===== config.mk =====
export PLATFORM = ihp-sg13g2
export DESIGN_NAME = board_reset_ctrl
export DESIGN_NICKNAME = d
export VERILOG_FILES = /design/src/rtl/board_pkg.sv /design/src/rtl/button_debounce.sv /design/src/rtl/board_reset_ctrl.sv
export SDC_FILE = /design/constraint.sdc
export NUM_CORES = 1
export LEC_CHECK = 0
export ABC_AREA = 1
export BUFFER_PORTS_ARGS = -buffer_cell sg13g2_buf_2
export CAP_MARGIN = 10
export CORE_MARGIN = 20
export CORE_UTILIZATION = 62
export DETAILED_ROUTE_END_ITERATION = 16
export PLACE_DENSITY_LB_ADDON = 0.08
export SYNTH_ARGS = -nofsm -noshare
export SYNTH_HDL_FRONTEND = slang
export SYNTH_SLANG_ARGS = --single-unit

===== constraint.sdc =====
create_clock -name clk -period 3.3 [get_ports clk]
set_input_delay 0.165 -clock clk [delete_from_list [all_inputs] [get_ports clk]]
set_output_delay 0.165 -clock clk [all_outputs]
set_load 0.02 [all_outputs]

===== src/rtl/board_pkg.sv =====
// Shared definitions for the board reset sequencer: FSM state encoding and
// default parameter values.
package board_pkg;

    typedef enum logic [1:0] {
        PLL_RST   = 2'd0,
        WAIT_LOCK = 2'd1,
        HOLD      = 2'd2,
        RUN       = 2'd3
    } seq_state_t;

    localparam int DEF_BUTTONS           = 2;
    localparam int DEF_DEBOUNCE_BITS     = 16;
    localparam int DEF_PLL_RST_CYCLES    = 16;
    localparam int DEF_LOCK_TIMEOUT_BITS = 20;
    localparam int DEF_HOLD_CYCLES       = 256;
    localparam int DEF_WDT_BITS          = 24;

    function automatic int max3(input int a, input int b, input int c);
        int m;
        m = (a > b) ? a : b;
        return (m > c) ? m : c;
    endfunction

endpackage


===== src/rtl/button_debounce.sv =====
// One push-button channel: two-flop synchroniser on the inverted active-low
// input, stability counter, debounced level and one-cycle press event.
module button_debounce
    import board_pkg::*;
#(
    parameter int DEBOUNCE_BITS = DEF_DEBOUNCE_BITS
) (
    input  logic clk,
    input  logic reset,
    input  logic button_n_i,
    output logic pressed_o,
    output logic event_o
);

    logic                     sync1_q, sync2_q;
    logic [DEBOUNCE_BITS-1:0] cnt_q, cnt_d;
    logic                     pressed_q, pressed_d;
    logic                     event_q, event_d;

    always_comb begin
        cnt_d     = cnt_q;
        pressed_d = pressed_q;
        event_d   = 1'b0;
        if (sync2_q == pressed_q) begin
            cnt_d = '0;
        end else if (&cnt_q) begin
            // Input has disagreed with the level for the full window: accept it
            pressed_d = sync2_q;
            cnt_d     = '0;
            event_d   = sync2_q;
        end else begin
            cnt_d = cnt_q + {{(DEBOUNCE_BITS-1){1'b0}}, 1'b1};
        end
    end

    always_ff @(posedge clk) begin
        if (reset) begin
            sync1_q   <= 1'b0;
            sync2_q   <= 1'b0;
            cnt_q     <= '0;
            pressed_q <= 1'b0;
            event_q   <= 1'b0;
        end else begin
            sync1_q   <= ~button_n_i;
            sync2_q   <= sync1_q;
            cnt_q     <= cnt_d;
            pressed_q <= pressed_d;
            event_q   <= event_d;
        end
    end

    assign pressed_o = pressed_q;
    assign event_o   = event_q;

endmodule


===== src/rtl/board_reset_ctrl.sv =====
// Board reset sequencer: button debounce, PLL reset / lock wait, SoC reset hold.
// Optional watchdog enabled by defining BOARD_RESET_WDT_EN.
module board_reset_ctrl
    import board_pkg::*;
#(
    parameter int BUTTONS           = DEF_BUTTONS,
    parameter int DEBOUNCE_BITS     = DEF_DEBOUNCE_BITS,
    parameter int PLL_RST_CYCLES    = DEF_PLL_RST_CYCLES,
    parameter int LOCK_TIMEOUT_BITS = DEF_LOCK_TIMEOUT_BITS,
    parameter int HOLD_CYCLES       = DEF_HOLD_CYCLES,
    parameter int WDT_BITS          = DEF_WDT_BITS
) (
    input  logic               clk,
    input  logic               reset,
    input  logic [BUTTONS-1:0] button_n,
    input  logic               pll_locked,
    input  logic               wdt_kick,
    output logic               pll_reset,
    output logic               soc_reset,
    output logic [BUTTONS-1:0] button_pressed,
    output logic [BUTTONS-1:0] button_event,
    output logic [1:0]         seq_state,
    output logic               wdt_fired
);

    localparam int CNT_W = max3(LOCK_TIMEOUT_BITS, $clog2(PLL_RST_CYCLES + 1),
                                $clog2(HOLD_CYCLES + 1));
    localparam logic [CNT_W-1:0] PLL_LAST  = CNT_W'(PLL_RST_CYCLES - 1);
    localparam logic [CNT_W-1:0] HOLD_LAST = CNT_W'(HOLD_CYCLES - 1);
    localparam logic [CNT_W-1:0] TO_LAST   = {CNT_W{1'b1}} >> (CNT_W - LOCK_TIMEOUT_BITS);

    seq_state_t       state_q, state_d;
    logic [CNT_W-1:0] cnt_q, cnt_d;
    logic             lock_s1_q, lock_s_q;
    logic             pll_reset_q, soc_reset_q;
    logic             wdt_expire;

    genvar gi;
    generate
        for (gi = 0; gi < BUTTONS; gi++) begin : g_btn
            button_debounce #(
                .DEBOUNCE_BITS(DEBOUNCE_BITS)
            ) u_debounce (
                .clk       (clk),
                .reset     (reset),
                .button_n_i(button_n[gi]),
                .pressed_o (button_pressed[gi]),
                .event_o   (button_event[gi])
            );
        end
    endgenerate

    always_comb begin
        state_d = state_q;
        cnt_d   = cnt_q + {{(CNT_W-1){1'b0}}, 1'b1};
        case (state_q)
            PLL_RST: begin
                if (cnt_q == PLL_LAST) state_d = WAIT_LOCK;
            end
            WAIT_LOCK: begin
                if (lock_s_q)                state_d = HOLD;
                else if (cnt_q == TO_LAST)   state_d = PLL_RST;
            end
            HOLD: begin
                if (!lock_s_q)               state_d = PLL_RST;
                else if (cnt_q == HOLD_LAST) state_d = RUN;
            end
            RUN: begin
                cnt_d = cnt_q;
                if (!lock_s_q)               state_d = PLL_RST;
                else if (wdt_expire)         state_d = HOLD;
            end
            default: state_d = PLL_RST;
        endcase
        // The reset button overrides everything and restarts the PLL count
        if (button_event[0]) state_d = PLL_RST;
        if (state_d != state_q || button_event[0]) cnt_d = '0;
    end

    always_ff @(posedge clk) begin
        if (reset) begin
            state_q     <= PLL_RST;
            cnt_q       <= '0;
            lock_s1_q   <= 1'b0;
            lock_s_q    <= 1'b0;
            pll_reset_q <= 1'b1;
            soc_reset_q <= 1'b1;
        end else begin
            state_q     <= state_d;
            cnt_q       <= cnt_d;
            lock_s1_q   <= pll_locked;
            lock_s_q    <= lock_s1_q;
            pll_reset_q <= (state_d == PLL_RST);
            soc_reset_q <= (state_d != RUN);
        end
    end

`ifdef BOARD_RESET_WDT_EN
    // Expiry is taken on the cycle whose increment would reach all-ones
    localparam logic [WDT_BITS-1:0] WDT_LAST = {{(WDT_BITS-1){1'b1}}, 1'b0};

    logic [WDT_BITS-1:0] wdt_cnt_q, wdt_cnt_d;
    logic                wdt_fired_q, wdt_fired_d;

    assign wdt_expire = (state_q == RUN) && !wdt_kick && (wdt_cnt_q == WDT_LAST);

    always_comb begin
        wdt_cnt_d   = '0;
        wdt_fired_d = wdt_fired_q;
        if (state_q == RUN && !wdt_kick)
            wdt_cnt_d = wdt_cnt_q + {{(WDT_BITS-1){1'b0}}, 1'b1};
        if (button_event[0])  wdt_fired_d = 1'b0;
        else if (wdt_expire)  wdt_fired_d = 1'b1;
    end

    always_ff @(posedge clk) begin
        if (reset) begin
            wdt_cnt_q   <= '0;
            wdt_fired_q <= 1'b0;
        end else begin
            wdt_cnt_q   <= wdt_cnt_d;
            wdt_fired_q <= wdt_fired_d;
        end
    end

    assign wdt_fired = wdt_fired_q;
`else
    logic unused_wdt;
    assign unused_wdt = wdt_kick & (WDT_BITS > 0);
    assign wdt_expire = 1'b0;
    assign wdt_fired  = 1'b0;
`endif

    assign pll_reset = pll_reset_q;
    assign soc_reset = soc_reset_q;
    assign seq_state = state_q;

endmodule


==> metrics.csv, run 1 <==
stage,metric,value,unit
route,final WL,7.15,mm
min_path,hold crit path type,register to register,
logic_synthesis,"Avg Cell Area, Syn",16.1,um2
timing,"Hold Vio Cnt, Final",0,
run_status,status,finished with violations,
timing,Final setup viols,0,
grt,number of global-route vias before repair,2339,
timing,Worst-Margin Slew,0.233,ns
setup_path,CP Class,register to register,
setup_path,Critical Path Sink Type,register,
clock_tree,Post-CTS Resized,0,
logic_synthesis,dominant cells by area after synthesis,"dfrbpq_1 58%, nor2_1 9.3%, nor3_1 6.4%",
setup_path,CP Max Fanout,8,
setup_path,WP buf/inv,1,
job,max-capacitance violation count,0,
logic_synthesis,simple-gate portion of the synthesized area,0.330,
route,Antenna Violating Nets Remaining,0,
timing,unrepaired setup endpoints after global routing,false,
grt,first-pass GRT wire length,12.5,mm
route,routed wl Metal3,2.80,mm
grt,pin count of the biggest net entering global routing,17,
setup_path,Crit path max-delay family,simple AND/OR/NAND/NOR gates,
placement,dpl cells,419,
timing,max-fanout violation count,1,
cells_and_area,number of fill cells,346,
placement,gpl congestion,0.463,
grt,Tot GR Track Use,0.0618,
logic_synthesis,xor/xnor share of the synthesized area,0.00785,
setup_path,CP Data Arrival Time,2.15,ns
grt,initial antenna violation count,0,
route,top layer reached by signal wires,Metal4,
cells_and_area,ratio of cells with drive above 1 in the final layout,0.105,
die,number of I/O pins,15,
route,wire per inst,15.7,um
logic_synthesis,Synth Warn #,1,
timing,setup TNS,0,ns
die,chip height,135,um
cells_and_area,register area,0.00323,mm2
timing,f_max,516,MHz
route,drc violations,0,
clock_tree,H-tree Lvls,4,
die,Die X,135,um
cells_and_area,area delta synth->final,19.8,%
clock_tree,CTS max path bufs,2,
logic_synthesis,register area share after synthesis,0.583,
logic_synthesis,Yosys top cell area share,0.583,
route,iteration count of the initial detailed-routing pass,4,
cells_and_area,"Core Util, Final",0.779,
timing,clock skew,0.00315,ns
logic_synthesis,Synth area leader,dfrbpq_1,
timing,"Period Utilization, post-route",0.588,
die,# rows,24,
setup_path,crit-path cells,"nand2_2, nor3_2, nand4_1, nor3_2, nand4_1, nor3_2, nand3_1, nand2_2, buf_1, nor3_1",
logic_synthesis,compound-cell area share of the yosys netlist,0.00654,
clock_tree,TritonCTS Buffers,17,
power_and_ir_drop,peak supply drop,0.00224,V
cells_and_area,area of the multi-input gates,0.00191,mm2
clock_tree,TritonCTS Sinks,66,
die,Tapcells,0,
route,vias per cell,4.99,
setup_path,cell mode on critical path,nor3_2,
clock_tree,root buffer cell,buf_4,
cells_and_area,n_diodes,0,
run_status,failing checks,fanout limit,
setup_path,Worst Setup Start Kind,register,
setup_path,crit-path max cell delay,0.22,ns
route,vias after detailed routing,2277,
timing,fin crit period,1.94,ns
route,number of DRC markers in iteration 0,111,
setup_path,Worst EP required,3.51,ns
logic_synthesis,largest family of logic cells by synthesized area,simple AND/OR/NAND/NOR gates,
cells_and_area,Final Non-Filler Cells,456,
die,area of the core,0.00853,mm2
route,routed wl Metal4,115,um
logic_synthesis,Unique masters post-synth,22,
logic_synthesis,#FFs+latches synth,66,
timing,Worst slew margin,0.907,
grt,overflow left after global routing,0,
timing,max-slew violations,0,
placement,DP Area,0.00608,mm2
cells_and_area,"Design Area, Final",0.00665,mm2
route,Metal2 Wirelength,4.23,mm
logic_synthesis,area of the mapped netlist,0.00555,mm2
cells_and_area,Final nets,450,
clock_tree,CTS tree,done,
clock_tree,hold_buf cts,6,
clock_tree,number of post-CTS setup repair buffers,0,
clock_tree,"Clk pin slew, worst setup/hold paths",0.03,ns
logic_synthesis,mux cell area share after synthesis,0,
placement,Port Buf Inserts,12,
power_and_ir_drop,P_leak,153,nW
placement,post-DP HPWL,5.28,mm
power_and_ir_drop,PwrDens,258,mW/mm2
clock_tree,"Clk Latency, worst-skew pair",0.33,ns
die,die area,0.0181,mm2
setup_path,critical path's slowest cell,buf_1,
die,Starting Density,0.650,
logic_synthesis,cells after synthesis,344,
-- metal layers --
metal / up-vias / GRT usage
Metal1: 1296 / -
Metal2: 954 / 0.170
Metal5: - / 0
Metal4: 0 / 0
Metal3: 27 / 0.0875
-- Yosys cell counts, drive strengths merged --
library cell / instances
buf: 9
nand2b: 2
nor2b: 9
nor3: 54
tiehi: 1
and3: 1
a21oi: 3
nand4: 10
nand2: 41
dfrbpq: 66
xor2: 1
xnor2: 2
nor4: 9
tielo: 1
nand3: 8
inv: 54
o21ai: 1
nand3b: 1
nor2: 71
-- area by class of cell --
class	instances	area share
clock inverter	14	0.0115
clock buffer	17	0.0589
sequential	66	0.486
tie	67	0.0731
timing repair buffer	25	0.0387
inverter	54	0.0442
multi-input combinational	213	0.287
-- logic make-up after synthesis --
group / count (synthesis)
DFF: 66
xor gates and xnor gates: 3
and+or+nand+nor: 206
AOI/OAI and AO/OA: 4
other: 2
buffers and inverters: 63
-- power by group --
| group | internal [mW] | switching (mW) | total [mW] |
|---|---|---|---|
| sequential | 1.09 | 0.00226 | 1.09 |
| clock | 0.377 | 0.222 | 0.600 |
| combinational | 0.00975 | 0.0196 | 0.0294 |
| total | 1.47 | 0.244 | 1.72 |
-- placed cells by master, fill, tap and decap left out --
cell and n:
buf_1 7, buf_4 1, nor4_1 9, nor2b_1 9
dlygate4sd3_1 6, tiehi 66, buf_8 16, dfrbpq_1 66
nand4_1 10, nand3b_1 1, inv_1 68, nand2b_1 2
nor2_1 71, o21ai_1 1, xnor2_1 2, nand3_1 8
a21oi_1 3, nand2_1 37, nand2_2 4, tielo 1
and3_1 1, nor3_2 15, xor2_1 1, buf_2 12
nor3_1 39
-- final timing paths --
path	startpoint	end	slack, ns	cells past startpoint
setup reg to reg	g_btn[1].u_debounce.cnt_q[0]	g_btn[1].u_debounce.cnt_q[3]	1.36	10
hold reg to reg	g_btn[1].u_debounce.sync1_q	g_btn[1].u_debounce.sync2_q	0.26	1
hold / removal	g_btn[1].u_debounce.sync1_q	g_btn[1].u_debounce.sync2_q	0.26	1
setup / recovery	g_btn[1].u_debounce.cnt_q[0]	g_btn[1].u_debounce.cnt_q[3]	1.36	10
-- flip-flops by register name, summed over array words and instances, names as in the netlist --
register	cells
lock_s1_q	1
g_btn.u_debounce.cnt_q	32
lock_s_q	1
pll_reset	1
seq_state	2
g_btn.u_debounce.event_o	2
g_btn.u_debounce.sync1_q	2
g_btn.u_debounce.sync2_q	2
soc_reset	1
cnt_q	20
g_btn.u_debounce.pressed_o	2
-- per-stage QoR --
stage          power, mW  hold slack, ns  setup WS (ns)
2_1_floorplan       1.12           0.221           1.80
3_3_place_gp        1.12           0.248           1.43
3_5_place_dp        1.12           0.248           1.36
4_1_cts             1.73           0.257           1.34
5_1_grt             1.77           0.269           1.08
6_report            1.72           0.255           1.36
-- worst register-to-register path, stage by stage (launching register included) --
cell	delay, ns
dfrbpq_1	0.21
nand2_2	0.08
nor3_2	0.13
nand4_1	0.21
nor3_2	0.16
nand4_1	0.20
nor3_2	0.19
nand3_1	0.20
nand2_2	0.14
buf_1	0.22
nor3_1	0.07
No activity file was read; power rests on OpenSTA's default activity.
==> run 2: changes to the inputs <==
Settings changed: ABC_AREA 1 to 0, CORE_UTILIZATION 62 to 54.
Clock period 3.3 ns to 1.6 ns, I/O delays scaled along.
==> run 2 against run 1 <==
First-iteration DRC count fell by 3.6%. The run still ends with fanout limit unresolved. Clock power rose by 110%. Critical path depth fell by 4. Area after synthesis rose by 3.2%. Largest power group unchanged. Register-to-register slack got worse by 1.2 ns. Combinational power rose by 110%. Design area rose by 2.6%. Final cell count fell by 6.4%. Non-clock buffer count rose by 7.
==> metrics.csv, run 2 <==
stage,metric,value,unit,change
cells_and_area,largest registers,"g_btn.u_debounce.cnt_q x32, cnt_q x20",,
logic_synthesis,dominant cells by area after synthesis,"dfrbpq_1 56%, nor2_1 7.9%, xor2_1 7.1%",,
clock_tree,H-tree Lvls,4,,unchanged
timing,Final setup viols,0,,unchanged
die,number of I/O pins,15,,unchanged
cells_and_area,Largest register FFs,32,,unchanged
route,number of DRC markers in iteration 0,107,,-3.6%
logic_synthesis,register area share after synthesis,0.565,,-0.0179
timing,max-fanout violation count,1,,unchanged
timing,clock skew,0.00289,ns,-0.000252 ns
timing,unrepaired setup endpoints after global routing,false,,
clock_tree,Post-CTS Resized,0,,unchanged
timing,Final WS setup,0.163,ns,-1.20 ns
die,area of the core,0.0101,mm2,+18%
logic_synthesis,Synth Warn #,1,,unchanged
setup_path,Crit path max-delay family,simple AND/OR/NAND/NOR gates,,
logic_synthesis,#FFs+latches synth,66,,unchanged
clock_tree,root buffer cell,buf_4,,
clock_tree,number of post-CTS setup repair buffers,0,,unchanged
cells_and_area,ratio of cells with drive above 1 in the final layout,0.0796,,-0.0256
die,Tapcells,0,,unchanged
setup_path,Worst Setup Start Kind,register,,
power_and_ir_drop,P_leak,239,nW,+56%
logic_synthesis,Synth area leader,dfrbpq_1,,
clock_tree,"Clk pin slew, worst setup/hold paths",0.03,ns,about the same
die,# rows,26,,+8.3%
route,final WL,7.25,mm,+1.4%
setup_path,Worst EP required,1.81,ns,-1.70 ns
logic_synthesis,Yosys top cell area share,0.565,,-0.0179
logic_synthesis,ys flop type,dfrbpq_1,,
route,iteration count of the initial detailed-routing pass,4,,unchanged
die,Starting Density,0.567,,-0.0831
placement,DP Area,0.00625,mm2,+2.8%
cells_and_area,"Design Area, Final",0.00682,mm2,+2.6%
timing,Worst slew margin,0.875,,-0.0322
setup_path,CP Class,register to register,,
die,die area,0.0204,mm2,+13%
placement,gpl congestion,0.477,,+3.0%
timing,f_max,696,MHz,+35%
clock_tree,hold_buf cts,6,,unchanged
cells_and_area,area delta synth->final,19.1,%,
logic_synthesis,Commonest cells post-synth,"66 x dfrbpq_1, 62 x nor2_1, 28 x xor2_1, 23 x xnor2_1, 18 x nand3_1",,
grt,GR Util Metal3,0.0854,,-0.00207
logic_synthesis,Unique masters post-synth,27,,+23%
placement,Port Buf Inserts,12,,unchanged
grt,initial antenna violation count,0,,unchanged
setup_path,crit-path cells,"nand4_1, nor3_2, nand4_1, nand2b_1, buf_2, nor2_1",,
timing,"Period Utilization, post-route",0.898,,+0.310
logic_synthesis,"Avg Cell Area, Syn",18.2,um2,+13%
setup_path,cell mode on critical path,nand4_1,,
setup_path,CP Max Fanout,8,,unchanged
setup_path,Critical Path Sink Type,register,,
power_and_ir_drop,PwrDens,522,mW/mm2,+100%
clock_tree,CTS max path bufs,2,,unchanged
route,wire per inst,17.0,um,+8.3%
grt,Metal2 GRT Util,0.138,,-0.0325
power_and_ir_drop,peak supply drop,0.00426,V,+90%
grt,overflow left after global routing,0,,unchanged
cells_and_area,Final nets,421,,-6.4%
grt,Metal4 usage,0,,unchanged
run_status,failing checks,fanout limit,,
cells_and_area,most frequent cells in the layout,"66 x dfrbpq_1, 66 x tiehi, 62 x nor2_1",,
clock_tree,"Clk Latency, worst-skew pair",0.33,ns,about the same
cells_and_area,n_diodes,0,,unchanged
grt,first-pass GRT wire length,12.3,mm,-1.4%
logic_synthesis,cells after synthesis,314,,-8.7%
setup_path,CP Data Arrival Time,1.65,ns,-0.50 ns
timing,max-slew violations,0,,unchanged
setup_path,critical path's slowest cell,nand4_1,,
timing,Worst-Margin Slew,0.314,ns,+0.0806 ns
cells_and_area,Largest Register,g_btn.u_debounce.cnt_q,,
placement,pre-CTS setup slack,0.186,ns,-1.17 ns
route,Antenna Violating Nets Remaining,0,,unchanged
placement,post-DP HPWL,5.26,mm,-0.39%
job,max-capacitance violation count,0,,unchanged
logic_synthesis,top-count cell post-synth,dfrbpq_1,,
setup_path,crit-path max cell delay,0.27,ns,+0.05 ns
run_status,status,finished with violations,,
die,Die X,143,um,+6.2%
placement,dpl cells,390,,-6.9%
die,chip height,143,um,+6.2%
logic_synthesis,area of the mapped netlist,0.00573,mm2,+3.2%
setup_path,WP buf/inv,1,,unchanged
grt,number of global-route vias before repair,2226,,-4.8%
timing,fin crit period,1.44,ns,-0.503 ns
grt,Tot GR Track Use,0.0542,,-0.00751
grt,pin count of the biggest net entering global routing,17,,unchanged
grt,GRT busiest layer,Metal2,,
min_path,hold crit path type,input pin to register,,
clock_tree,TritonCTS Buffers,17,,unchanged
timing,"Hold Vio Cnt, Final",0,,unchanged
route,vias per cell,5.07,,+1.4%
cells_and_area,Final Non-Filler Cells,427,,-6.4%
cells_and_area,"Core Util, Final",0.676,,-0.104
route,vias after detailed routing,2163,,-5.0%
timing,setup TNS,0,ns,unchanged
clock_tree,CTS tree,done,,
route,drc violations,0,,unchanged
clock_tree,TritonCTS Sinks,66,,unchanged
-- run 2: cell count changes after synthesis, sizes merged, moves of 6 or more --
cell	previous run	this run
xor2	1	28
nor3	54	8
inv	54	9
nor2	71	62
nand3	8	18
xnor2	2	23
nand2	41	17
buf	9	15
-- run 2: routing by layer --
metal / up-vias / routed length [um]
Metal5: - / 0
Metal1: 1239 / -
Metal3: 10 / 3100
Metal2: 914 / 4110
Metal4: 0 / 34
-- run 2: worst reg2reg max path, delay by kind of cell, from the launching register on --
family / cells / stage delay [ns]
DFF: 1 / 0.23
buffers and inverters: 1 / 0.16
and+or+nand+nor: 5 / 0.93
-- run 2: area by class of cell --
type | count | area [um2]
Sequential cell | 66 | 3230
Timing Repair Buffer | 32 | 314
Tie cell | 67 | 486
Fill cell | 475 | 3270
Clock buffer | 17 | 392
Inverter | 9 | 49.0
Clock inverter | 14 | 76.2
Multi-Input combinational cell | 222 | 2270
-- run 2: worst paths after layout --
path | startpoint | cells past startpoint | slack [ns] | to
worst max-delay path | g_btn[1].u_debounce.cnt_q[0] | 6 | 0.16 | g_btn[1].u_debounce.cnt_q[7]
worst min-delay path | button_n[1] | 3 | 0.23 | g_btn[1].u_debounce.sync1_q
worst max register to register | g_btn[1].u_debounce.cnt_q[0] | 6 | 0.16 | g_btn[1].u_debounce.cnt_q[7]
worst min register to register | g_btn[1].u_debounce.sync1_q | 1 | 0.26 | g_btn[1].u_debounce.sync2_q
-- run 2: logic make-up after synthesis --
kind of cell,after synthesis,synth area share
XOR/XNOR,51,0.129
buffers and inverters,24,0.0364
AND/OR/NAND/NOR,158,0.243
flip-flops,66,0.565
multiplexers,2,0.00634
other,2,0.00253
AO/OA/AOI/OAI,11,0.0177
-- run 2: report_power, final --
| part | internal [mW] | switching [mW] | total, mW |
|---|---|---|---|
| sequential | 2.24 | 0.00771 | 2.25 |
| clock | 0.778 | 0.470 | 1.25 |
| combinational | 0.0235 | 0.0380 | 0.0616 |
| total | 3.04 | 0.516 | 3.56 |
-- run 2: stage by stage --
step	hold WS (ns)	total power, mW
after floorplan	0.136	2.31
after global placement	0.195	2.32
after detailed placement	0.198	2.32
after CTS	0.213	3.59
after global routing	0.206	3.67
final	0.227	3.56
==> run 3: changes to the inputs <==
Settings changed: PLACE_DENSITY set to 0.77, PLACE_DENSITY_LB_ADDON 0.08 to not set.
==> run 3 against run 2 <==
The flow still finishes with violations (fanout limit). Routed wire length increased by 2.9%. Largest power group unchanged. Maximum frequency rose by 4.2%. Core utilization fell by 0.45 points. Sequential power hardly changed. Clock skew grew 0.00053 ns. Register-to-register slack improved by 0.06 ns. First-iteration DRC count decreased by 15%. Count of clock-buffer cells in the layout stayed put. Flip-flop and latch count unchanged. Combinational power is 5.2% lower. Critical path depth stayed put. Sequential share of layout area is 0.32 points higher.
==> metrics.csv, run 3 (same netlist as run 2, synthesis figures left out) <==
stage,metric,value,unit,change
power_and_ir_drop,Seq pwr share,0.632,,about the same
route,iteration count of the initial detailed-routing pass,4,,unchanged
timing,clock skew,0.00342,ns,+0.000528 ns
die,area of the core,0.0101,mm2,unchanged
timing,Final setup viols,0,,unchanged
setup_path,CP Max Fanout,8,,unchanged
die,chip height,143,um,unchanged
clock_tree,TritonCTS Sinks,66,,unchanged
placement,post-DP HPWL,5.41,mm,+2.9%
setup_path,critical path startpoint,cnt_q[8],,
grt,number of global-route vias before repair,2231,,+0.22%
timing,Worst slew margin,0.878,,+0.00322
power_and_ir_drop,P_sw,0.516,mW,about the same
cells_and_area,ratio of cells with drive above 1 in the final layout,0.0731,,-0.00651
placement,pre-CTS setup slack,0.194,ns,+0.00789 ns
grt,initial antenna violation count,0,,unchanged
placement,gpl congestion,0.463,,-2.9%
timing,unrepaired setup endpoints after global routing,false,,
die,die area,0.0204,mm2,unchanged
min_path,Hold Path Origin,button_n[0],,
setup_path,Worst Setup Start Kind,register,,
grt,Tot GR Track Use,0.0551,,+0.000904
power_and_ir_drop,peak supply drop,0.00392,V,-8.0%
run_status,failing checks,fanout limit,,
route,vias after detailed routing,2138,,-1.2%
timing,"Period Utilization, post-route",0.862,,-0.0358
route,vias per cell,5.04,,-0.46%
min_path,hold crit path type,input pin to register,,
cells_and_area,largest registers,"g_btn.u_debounce.cnt_q x32, cnt_q x20",,
clock_tree,TritonCTS Buffers,17,,unchanged
clock_tree,CTS tree,done,,
timing,worst hold slack,0.225,ns,-0.00218 ns
clock_tree,H-tree Lvls,4,,unchanged
clock_tree,root buffer cell,buf_4,,
timing,"Hold Vio Cnt, Final",0,,unchanged
die,number of I/O pins,15,,unchanged
clock_tree,"Clk pin slew, worst setup/hold paths",0.03,ns,about the same
timing,Worst-Margin Slew,0.306,ns,-0.00807 ns
power_and_ir_drop,PwrDens,525,mW/mm2,+0.58%
power_and_ir_drop,Pint,3.04,mW,-0.11%
cells_and_area,"Core Util, Final",0.671,,-0.00449
timing,max-fanout violation count,1,,unchanged
clock_tree,CTS max path bufs,2,,unchanged
route,number of DRC markers in iteration 0,91,,-15%
timing,Final WS setup,0.220,ns,+0.0573 ns
setup_path,Critical Path Sink Type,register,,
cells_and_area,Largest register FFs,32,,unchanged
power_and_ir_drop,sw frac,0.145,,+0.000190
cells_and_area,Final nets,418,,-0.71%
timing,setup TNS,0,ns,unchanged
die,Die X,143,um,unchanged
setup_path,CP Class,register to register,,
setup_path,CP Data Arrival Time,1.59,ns,-0.06 ns
placement,Port Buf Inserts,12,,unchanged
power_and_ir_drop,clock power share,0.351,,about the same
grt,first-pass GRT wire length,12.5,mm,+1.2%
cells_and_area,area delta synth->final,18.3,%,
route,wire per inst,17.6,um,+3.7%
power_and_ir_drop,P_leak,241,nW,+1.0%
route,final WL,7.46,mm,+2.9%
cells_and_area,n_diodes,0,,unchanged
timing,fin crit period,1.38,ns,-0.0573 ns
job,max-capacitance violation count,0,,unchanged
cells_and_area,most frequent cells in the layout,"66 x dfrbpq_1, 66 x tiehi, 62 x nor2_1",,
die,# rows,26,,unchanged
route,Antenna Violating Nets Remaining,0,,unchanged
grt,overflow left after global routing,0,,unchanged
grt,pin count of the biggest net entering global routing,17,,unchanged
cells_and_area,Largest Register,g_btn.u_debounce.cnt_q,,
setup_path,Worst EP required,1.81,ns,about the same
die,Starting Density,0.567,,unchanged
setup_path,worst r2r src,cnt_q[8],,
die,Tapcells,0,,unchanged
run_status,status,finished with violations,,
power_and_ir_drop,Comb pwr share,0.016,,about the same
timing,f_max,725,MHz,+4.2%
route,drc violations,0,,unchanged
timing,max-slew violations,0,,unchanged
clock_tree,"Clk Latency, worst-skew pair",0.33,ns,about the same
## run 3: cell count changes in the layout (fill, tap and decap cells not counted), sizes merged
cell | before | now
buf | 43 | 42
dlygate4sd3 | 6 | 4
## run 3: layer usage
metal / routed length (um) / up-vias / track usage / part of all wire
Metal4: 245 / 0 / 0.00185 / 0.033
Metal5: 0 / - / 0 / 0
Metal3: 2940 / 30 / 0.0826 / 0.39
Metal1: - / 1233 / - / -
Metal2: 4270 / 875 / 0.144 / 0.57
## run 3: final cells by class
type                       instances  area [um2]
clock inverter                    14        76.2
timing repair buffer              29         269
fill                             478        3320
inverter                           9        49.0
sequential                        66        3230
tie                               67         486
clock buffer                      17         392
multi-input combinational        222        2270
## run 3: final timing paths
| path | to | slack [ns] | cells after the start |
|---|---|---|---|
| setup / recovery | cnt_q[5] | 0.22 | 6 |
| hold / removal | g_btn[0].u_debounce.sync1_q | 0.22 | 3 |
| setup reg to reg | cnt_q[5] | 0.22 | 6 |
| hold reg to reg | g_btn[1].u_debounce.sync2_q | 0.26 | 1 |
## run 3: what timing repair did
action                                  4_1_cts  5_1_grt
endpoints found under the setup margin        0        7
endpoints found under the hold margin         5        0
gates resized for setup                       0        0
hold buffers                                  4        0
setup buffers                                 0        1
## run 3: metrics by stage
step	area, um2	instances	total power [mW]
global route	6770	424	3.66
CTS	6770	423	3.58
floorplan	6200	379	2.31
finish	6770	424	3.55
global placement	6230	388	2.32
detailed placement	6230	388	2.32
## run 3: critical path: stages, from the launching register on
cell and delay (ns):
dfrbpq_1 0.24, nand3_1 0.18, nor4_1 0.26, nand4_1 0.16, nand4_1 0.15, buf_1 0.19, nor2_1 0.07
## run 3: power by group through the flow
stage | Clock [mW] | Sequential [mW] | Combinational, mW
floorplan | 0 | 2.27 | 0.0461
global placement | 0 | 2.27 | 0.0494
detailed placement | 0 | 2.27 | 0.0499
CTS | 1.28 | 2.25 | 0.0560
global route | 1.34 | 2.25 | 0.0675
finish | 1.25 | 2.25 | 0.0584
